[src/rtl/dmem_ctrl_if.sv]
// Processor-to-data-memory bus: request, address and data in; load data,
// stall and fault back to the processor.
interface dmem_ctrl_if;
  logic        mem_read;
  logic        mem_write;
  logic [31:0] addr;
  logic [31:0] write_data;
  logic [31:0] read_data;
  logic        stall;
  logic        fault;

  modport master (
    output mem_read, mem_write, addr, write_data,
    input  read_data, stall, fault
  );

  modport slave (
    input  mem_read, mem_write, addr, write_data,
    output read_data, stall, fault
  );
endinterface

[src/rtl/dmem_ctrl.sv]
// Multi-cycle data-memory stage: word-addressed RAM with a fixed access
// latency. Stall holds the processor until the access completes; illegal
// requests raise a sticky fault instead of accessing the RAM.
//
// state  | meaning
// S_IDLE | waiting for a request; legality checked here only
// S_WAIT | access in flight, cnt counts down to the commit edge
// S_DONE | access complete, processor advances; held request ignored
module dmem_ctrl #(
  parameter int DEPTH   = 64,
  parameter int LATENCY = 2
) (
  input  logic         clk,
  input  logic         reset,
  dmem_ctrl_if.slave   bus
);

  localparam int CNT_W = $clog2(LATENCY) + 1;
  localparam int IDX_W = (DEPTH > 1) ? $clog2(DEPTH) : 1;
  localparam logic [CNT_W-1:0] CNT_LOAD = CNT_W'((LATENCY > 1) ? (LATENCY - 2) : 0);

  typedef enum logic [1:0] {S_IDLE, S_WAIT, S_DONE} state_t;

  state_t           state, state_nxt;
  logic [CNT_W-1:0] cnt;
  logic             op_store_q;
  logic [IDX_W-1:0] idx_q;
  logic [31:0]      data_q;
  logic [31:0]      read_data_q;
  logic             fault_q;
  logic [31:0]      mem [DEPTH];

  logic             req, illegal, legal_req, start;
  logic             commit, c_store;
  logic [IDX_W-1:0] c_idx;
  logic [31:0]      c_data;

  // Classify the current input request.
  always_comb begin
    req       = bus.mem_read | bus.mem_write;
    illegal   = req && ((bus.mem_read && bus.mem_write) ||
                        (bus.addr[1:0] != 2'b00) ||
                        ({2'b00, bus.addr[31:2]} >= 32'(DEPTH)));
    legal_req = req && !illegal;
    start     = (state == S_IDLE) && legal_req;
  end

  // Commit source: with single-cycle latency the commit happens on the
  // capture edge, so the live inputs are used instead of the capture regs.
  always_comb begin
    commit  = 1'b0;
    c_store = op_store_q;
    c_idx   = idx_q;
    c_data  = data_q;
    if (start && (LATENCY == 1)) begin
      commit  = 1'b1;
      c_store = bus.mem_write;
      c_idx   = bus.addr[IDX_W+1:2];
      c_data  = bus.write_data;
    end else if ((state == S_WAIT) && (cnt == '0)) begin
      commit = 1'b1;
    end
  end

  // Next-state decode.
  always_comb begin
    state_nxt = state;
    case (state)
      S_IDLE:  if (legal_req) state_nxt = (LATENCY == 1) ? S_DONE : S_WAIT;
      S_WAIT:  if (cnt == '0) state_nxt = S_DONE;
      S_DONE:  state_nxt = S_IDLE;
      default: state_nxt = S_IDLE;
    endcase
  end

  // Stall is combinational from the request while idle.
  always_comb begin
    bus.stall = start || (state == S_WAIT);
  end

  // State register and latency down-counter.
  always_ff @(posedge clk) begin
    if (reset) begin
      state <= S_IDLE;
      cnt   <= '0;
    end else begin
      state <= state_nxt;
      if (start)
        cnt <= CNT_LOAD;
      else if ((state == S_WAIT) && (cnt != '0))
        cnt <= cnt - 1'b1;
    end
  end

  // Capture the request so later input changes cannot disturb it.
  always_ff @(posedge clk) begin
    if (start) begin
      op_store_q <= bus.mem_write;
      idx_q      <= bus.addr[IDX_W+1:2];
      data_q     <= bus.write_data;
    end
  end

  // Load data and sticky fault; reset wins over a coincident commit.
  always_ff @(posedge clk) begin
    if (reset) begin
      read_data_q <= '0;
      fault_q     <= 1'b0;
    end else begin
      if (commit && !c_store)
        read_data_q <= mem[c_idx];
      if ((state == S_IDLE) && illegal)
        fault_q <= 1'b1;
    end
  end

  // RAM write port; contents survive reset but a store under reset is dropped.
  always_ff @(posedge clk) begin
    if (!reset && commit && c_store)
      mem[c_idx] <= c_data;
  end

  assign bus.read_data = read_data_q;
  assign bus.fault     = fault_q;

endmodule

[src/flat_wrapper.sv]
// flat-port wrapper written by rule: the top's interface ports become plain ports
module dmem_ctrl_flat 
#(
  parameter int DEPTH   = 64,
  parameter int LATENCY = 2
)
  (clk, reset, bus_mem_read, bus_mem_write, bus_addr, bus_write_data, bus_read_data, bus_stall, bus_fault);
  dmem_ctrl_if bus_i ();
  input  logic clk;
  input  logic reset;
  input wire logic [$bits(bus_i.mem_read)-1:0] bus_mem_read;
  input wire logic [$bits(bus_i.mem_write)-1:0] bus_mem_write;
  input wire logic [$bits(bus_i.addr)-1:0] bus_addr;
  input wire logic [$bits(bus_i.write_data)-1:0] bus_write_data;
  output wire logic [$bits(bus_i.read_data)-1:0] bus_read_data;
  output wire logic [$bits(bus_i.stall)-1:0] bus_stall;
  output wire logic [$bits(bus_i.fault)-1:0] bus_fault;
  assign bus_i.mem_read = bus_mem_read;
  assign bus_i.mem_write = bus_mem_write;
  assign bus_i.addr = bus_addr;
  assign bus_i.write_data = bus_write_data;
  assign bus_read_data = bus_i.read_data;
  assign bus_stall = bus_i.stall;
  assign bus_fault = bus_i.fault;
  dmem_ctrl #(.DEPTH(DEPTH), .LATENCY(LATENCY)) u_core (.clk(clk), .reset(reset), .bus(bus_i));
endmodule
[config.mk]
export PLATFORM = asap7
export DESIGN_NAME = dmem_ctrl_flat
export DESIGN_NICKNAME = d
export VERILOG_FILES = /design/src/rtl/dmem_ctrl_if.sv /design/src/rtl/dmem_ctrl.sv /design/src/flat_wrapper.sv
export SDC_FILE = /design/constraint.sdc
export NUM_CORES = 2
export LEC_CHECK = 0
export BUFFER_PORTS_ARGS = -buffer_cell BUFx2_ASAP7_75t_R
export CAP_MARGIN = 20
export CORE_ASPECT_RATIO = 1.5
export CORE_MARGIN = 0.75
export CORE_UTILIZATION = 55
export CORNER = BC
export DETAILED_ROUTE_END_ITERATION = 10
export PLACE_DENSITY_LB_ADDON = 0.2
export SETUP_SLACK_MARGIN = 5.0
export SLEW_MARGIN = 20
export SYNTH_ARGS = -nofsm -noshare
export SYNTH_HDL_FRONTEND = slang
export SYNTH_SLANG_ARGS = --single-unit
[constraint.sdc]
# times in ps, capacitances in fF
create_clock -name clk -period 250 [get_ports clk]
set_clock_uncertainty 10 [all_clocks]
set_input_delay 12.5 -clock clk [delete_from_list [all_inputs] [get_ports clk]]
set_output_delay 12.5 -clock clk [all_outputs]
set_load 5 [all_outputs]
# After elaboration in Yosys (flattened, before gate mapping)
# Memories as Yosys holds them, arrays and structs flattened. A register that Yosys moved wholly into a read port is not among the register bits.
# Cells that the tools add are included.
# word_totals
elab_cells,41
n_memories,1
romBits,0
out_inout_bits,34
latchBits,0
ff_bits,44
ram_bits,2048
# classes
n_bitwise,1
div,0
n_reduce_logical,22
magnitude_cmp,1
muxes,6
shift,0
addsub,1
n_eq_ne,3
mul,0
# mem_list
name,words,word_bits,rd,rd_ports_with_merged_regs,write_ports,line,text
u_core.mem,64,32,1,1,1,dmem_ctrl.sv:31,logic [31:0] mem [DEPTH];
# op_table
op,count
">= comparator 30 x 7 -> 1 bit, second input constant",1
logical AND 1 bit,10
zero test 2 bit,2
two-way mux 2 bit,2
case mux 2 bit (2 select lines),1
nonzero test 2 bit,2
zero test 1 bit,3
logical OR 1 bit,3
two-way mux 1 bit,3
"equality test 2 x 1 -> 1 bit, second input constant",1
"!= test 2 x 1 -> 1 bit, second input constant",1
"!= test 2 bit, second input constant",1
AND reduction 2 bit,1
OR reduction 2 bit,1
"subtractor 2 x 1 -> 2 bit, second input constant",1
OR 1 bit,1

# Logic depth before layout (Yosys ltp)
# depth
word_depth,8
depth_mapped,10

# Worst setup path before layout
# Ideal clock, no wire load.
# synth_timing
kind,flip-flop to flip-flop
start,register u_core.cnt[0]
end,memory u_core.mem[31][10]
t_required_ps,225.0
path_stages_with_launch,9
arrival_time_ps,223.0
synth_period_minus_slack_ps,248.0
n_path_buf,3
slack_ps,2.0
path_cell_list,DFFHQNx1 > NAND2x1 > OR5x1 > OR4x1 > BUFx6f > BUFx12f > NOR2x2 > BUFx3 > OA21x2
# synth_via
elab_chain_cells,7
# synth_lines
element,line,text
start: declaration,dmem_ctrl.sv:25,logic [CNT_W-1:0] cnt;
start signal: assignment,dmem_ctrl.sv:91,cnt <= cnt - 1'b1;
zero test 2 bit,dmem_ctrl.sv:60,end else if ((state == S_WAIT) && (cnt == '0)) begin
logical AND 1 bit,dmem_ctrl.sv:60,
two-way mux 1 bit,dmem_ctrl.sv:60,
logical AND 1 bit (2 in a row),dmem_ctrl.sv:119,if (!reset && commit && c_store)
two-way mux 1 bit,dmem_ctrl.sv:119,
two-way mux 1 bit (not written as such),dmem_ctrl.sv:120,mem[c_idx] <= c_data;
end: declaration,dmem_ctrl.sv:31,
# No other way between the ends.

==> results.sh <==
export IMPL_slew_headroom=0.579
export IMPL_grt_use_m2=0.360
export IMPL_finalSetupTns_ps=-43566
export IMPL_hp_class="primary input to flip-flop"
export IMPL_syn_inst=10920
export IMPL_fmax_ghz=3.33
export IMPL_syn_cell_area_mm2=0.00145
export IMPL_vdd_ir_drop_max_mv=9.91
export IMPL_wirelength_um=42400
export IMPL_routed_via_density=8.62
export IMPL_fp_dieArea_mm2=0.00279
export IMPL_hold_end="u_core.c_store"
export IMPL_seq_area_frac_synth=0.428
export IMPL_rr_worst_depth=10
export IMPL_root_buffer="BUFx16f"
export IMPL_drc=0
export IMPL_cp_arrival_ps=372
export IMPL_grt_setup_unrepaired="yes"
export IMPL_drt_wirelength_per_cell_um=3.47
export IMPL_cp_top_family="buffers and inverters"
export IMPL_num_rows=232
export IMPL_dp_slack_ps=-51.2
export IMPL_cpPeakStageDelay_ps=57
export IMPL_cts_buffers=99
export IMPL_drt_pre_antenna_iters=6
export IMPL_grt_max_degree=43
export IMPL_clkLatencyLatePin_ps=97
export IMPL_hold_ws_ps=18.4
export IMPL_setup_viol=2043
export IMPL_cts_tree="built"
export IMPL_path_clk_slew_ps=19
export IMPL_maxCapViolations=0
export IMPL_grt_m4_usage=0.0446
export IMPL_status="complete, but fails checks"
export IMPL_clockBufferDepth=3
export IMPL_cts_sinks=2124
export IMPL_crit_buf_inv=5
export IMPL_htreeDepth=3
export IMPL_cp_max_fo=17
export IMPL_slew_viol_final=0
export IMPL_top_usage_layer="M3"
export IMPL_min_from="bus_mem_read"
export IMPL_finalWorstSetupSlack_ps=-50.6
export IMPL_grt_pass1_wl_um=59000
export IMPL_diodes=0
export IMPL_synth_warnings=1
export IMPL_ys_types=37
export IMPL_required_ps=321
export IMPL_synthToLayoutAreaGrowth_pct=12.0
export IMPL_critPathSlowestCell="DFFHQNx3"
export IMPL_syn_nets=10988
export IMPL_core_area_mm2=0.00262
export IMPL_die_w_um=43.4
export IMPL_reg2reg_from="u_core.c_idx[0]"
export IMPL_whs_path_depth=8
export IMPL_crit_type="flip-flop to flip-flop"
export IMPL_final_period_utilization=1.20
export IMPL_report_final_hold_viol_count=0
export IMPL_crit_path_end_kind="flip-flop"
export IMPL_post_dp_hpwl_um=29300
export IMPL_grt_pass1_vias=91852
export IMPL_finalCriticalPeriod_ps=301
export IMPL_ys_seq_elements=2124
export IMPL_tightest_slew_ps=135
export IMPL_gp_congestion=0.618
export IMPL_ant_nets=0
export IMPL_die_h_um=64.3
export IMPL_power_per_cell_area_mw_per_mm2=15200
export IMPL_final_util=0.618
export IMPL_port_buffers=101
export IMPL_design_area_mm2=0.00162
export IMPL_drive_gt1_frac=0.415
export IMPL_m3_usage=0.395
export IMPL_r2r_end="u_core.bus.read_data[12]"
export IMPL_leakagePower_nw=1300
export IMPL_grt_overflow=0
export IMPL_cpMostUsedCell="BUFx12f"
export IMPL_start_util=0.552
export IMPL_pin_count=102
export IMPL_grt_usage=0.174
export IMPL_nNetsFinal=11616
export IMPL_rrSetupSlack_ps=-51
export IMPL_place_area_mm2=0.00150
export IMPL_dr_first_iter_drc_count=2286
export IMPL_startpoint_type="flip-flop"
export IMPL_cp_cell_sequence="BUFx12f -> CKINVDCx16 -> BUFx6f -> BUFx12f -> BUFx12f -> NAND2x1 -> AO33x2 -> OA21x2 -> OR4x2 -> OA211x2"
export IMPL_vias=105316
export IMPL_violations="negative setup slack"
export IMPL_syn_area_per_cell_um2=0.133
-- layer usage --
| metal | part of all wire | routed length, µm | vias to the layer above |
|---|---|---|---|
| M6 | 0.00028 | 12 | 4 |
| M3 | 0.53 | 22400 | 7464 |
| M7 | 0.00014 | 6 | - |
| M1 | - | - | 37625 |
| M4 | 0.12 | 5200 | 715 |
| M5 | 0.035 | 1480 | 20 |
| M2 | 0.31 | 13300 | 59488 |
-- final cells by class --
class	instances	area (µm²)
sequential	2124	620
clock inverter	32	3.94
clock buffer	152	55.0
timing repair inverter	1	0.117
fill	12751	1000
inverter	644	28.6
timing repair buffer	1593	177
multi-input combinational	7085	720
tap	581	16.9
-- worst max path at each step --
stage                     from                  endpoint  slack (ps)  cells past startpoint
3_5_place_dp   u_core.c_idx[0]  u_core.bus.read_data[28]         -51                      9
3_3_place_gp   u_core.c_idx[0]  u_core.bus.read_data[28]         -50                      9
6_report       u_core.c_idx[0]  u_core.bus.read_data[12]         -51                     10
2_1_floorplan    u_core.cnt[0]         u_core.mem[7][30]           5                      9
5_1_grt        u_core.c_idx[0]  u_core.bus.read_data[10]         -47                     10
4_1_cts        u_core.c_idx[0]  u_core.bus.read_data[23]         -38                     10
-- cell usage after synthesis, drive strengths merged --
| library cell | instances | share of area |
|---|---|---|
| AND2 | 1455 | 0.088 |
| AND3 | 290 | 0.018 |
| AND5 | 1 | 0.000081 |
| AO21 | 142 | 0.0086 |
| AO22 | 1 | 0.000091 |
| AO221 | 32 | 0.0032 |
| AO222 | 19 | 0.0023 |
| AO32 | 28 | 0.0023 |
| AO33 | 130 | 0.013 |
| AOI21 | 1571 | 0.13 |
| BUF | 1071 | 0.058 |
| DFFHQN | 2124 | 0.43 |
| INV | 644 | 0.020 |
| NAND2 | 1744 | 0.11 |
| NOR2 | 35 | 0.0027 |
| NOR3 | 1 | 0.00011 |
| OA21 | 659 | 0.046 |
| OA211 | 611 | 0.049 |
| OA31 | 20 | 0.0030 |
| OAI21 | 1 | 0.000081 |
| OAI22 | 60 | 0.0060 |
| OR2 | 32 | 0.0021 |
| OR3 | 101 | 0.0061 |
| OR4 | 134 | 0.0095 |
| OR5 | 14 | 0.0011 |
-- power breakdown --
part           total [mW]  leakage [nW]  switching, mW  internal (mW)
logic               0.400           962          0.157          0.242
clock network        11.4          58.8           4.72           6.67
registers            12.8           281         0.0394           12.7
total                24.6          1300           4.92           19.7
-- state kept, by name, summed over array words and instances (netlist names) --
signal	cells
u_core.bus.fault	1
u_core.c_store	1
u_core.bus.read_data	32
u_core.c_idx	6
u_core.cnt	2
u_core.c_data	32
u_core.state	2
u_core.mem	2048
-- cells by family (layout without fill, tap and decap cells) --
family                 count (synthesis)  in the layout  synth area share
and+or+nand+nor                     3807           3811             0.233
AOI/OAI and AO/OA                   3274           3274             0.261
DFF                                 2124           2124             0.428
buffers and inverters               1715           2422            0.0777
-- stage by stage --
stage	cells	power [mW]
floorplan	10920	13.5
global placement	11513	13.5
detailed placement	11513	13.5
CTS	12145	24.6
global route	12212	24.9
finish	12212	24.6
-- layout by cell type, fill, tap and decap left out, drive strengths merged --
cell / instances
AND5: 1
NOR3: 1
OR2: 35
OR5: 14
OR3: 101
BUF: 1745
OR4: 134
OA31: 20
AND2: 1455
AO21: 142
INV: 672
AO33: 130
AO32: 28
OA211: 611
AOI21: 1571
OAI22: 60
OAI21: 1
DFFHQN: 2124
AO222: 19
NAND2: 1744
NOR2: 35
AND3: 291
CKINVDC: 5
AO221: 32
OA21: 659
AO22: 1
-- what timing repair did --
item / 4_1_cts / 5_1_grt
setup buffers: 51 / 38
endpoints found under the setup margin: 1993 / 2038
hold endpoints to repair: 78 / 0
hold buffers: 369 / 0
gates cloned: 29 / 30
gates resized for setup: 204 / 123
pin swaps: 64 / 55
-- tightest hold or removal path, stage by stage --
cell     delay [ps]
BUFx2            10
BUFx2            13
BUFx2            16
OA211x2          24
BUFx6f           13
BUFx3            17
AO21x1           17
OA21x2           11
Power figures use the tool's default switching activity.
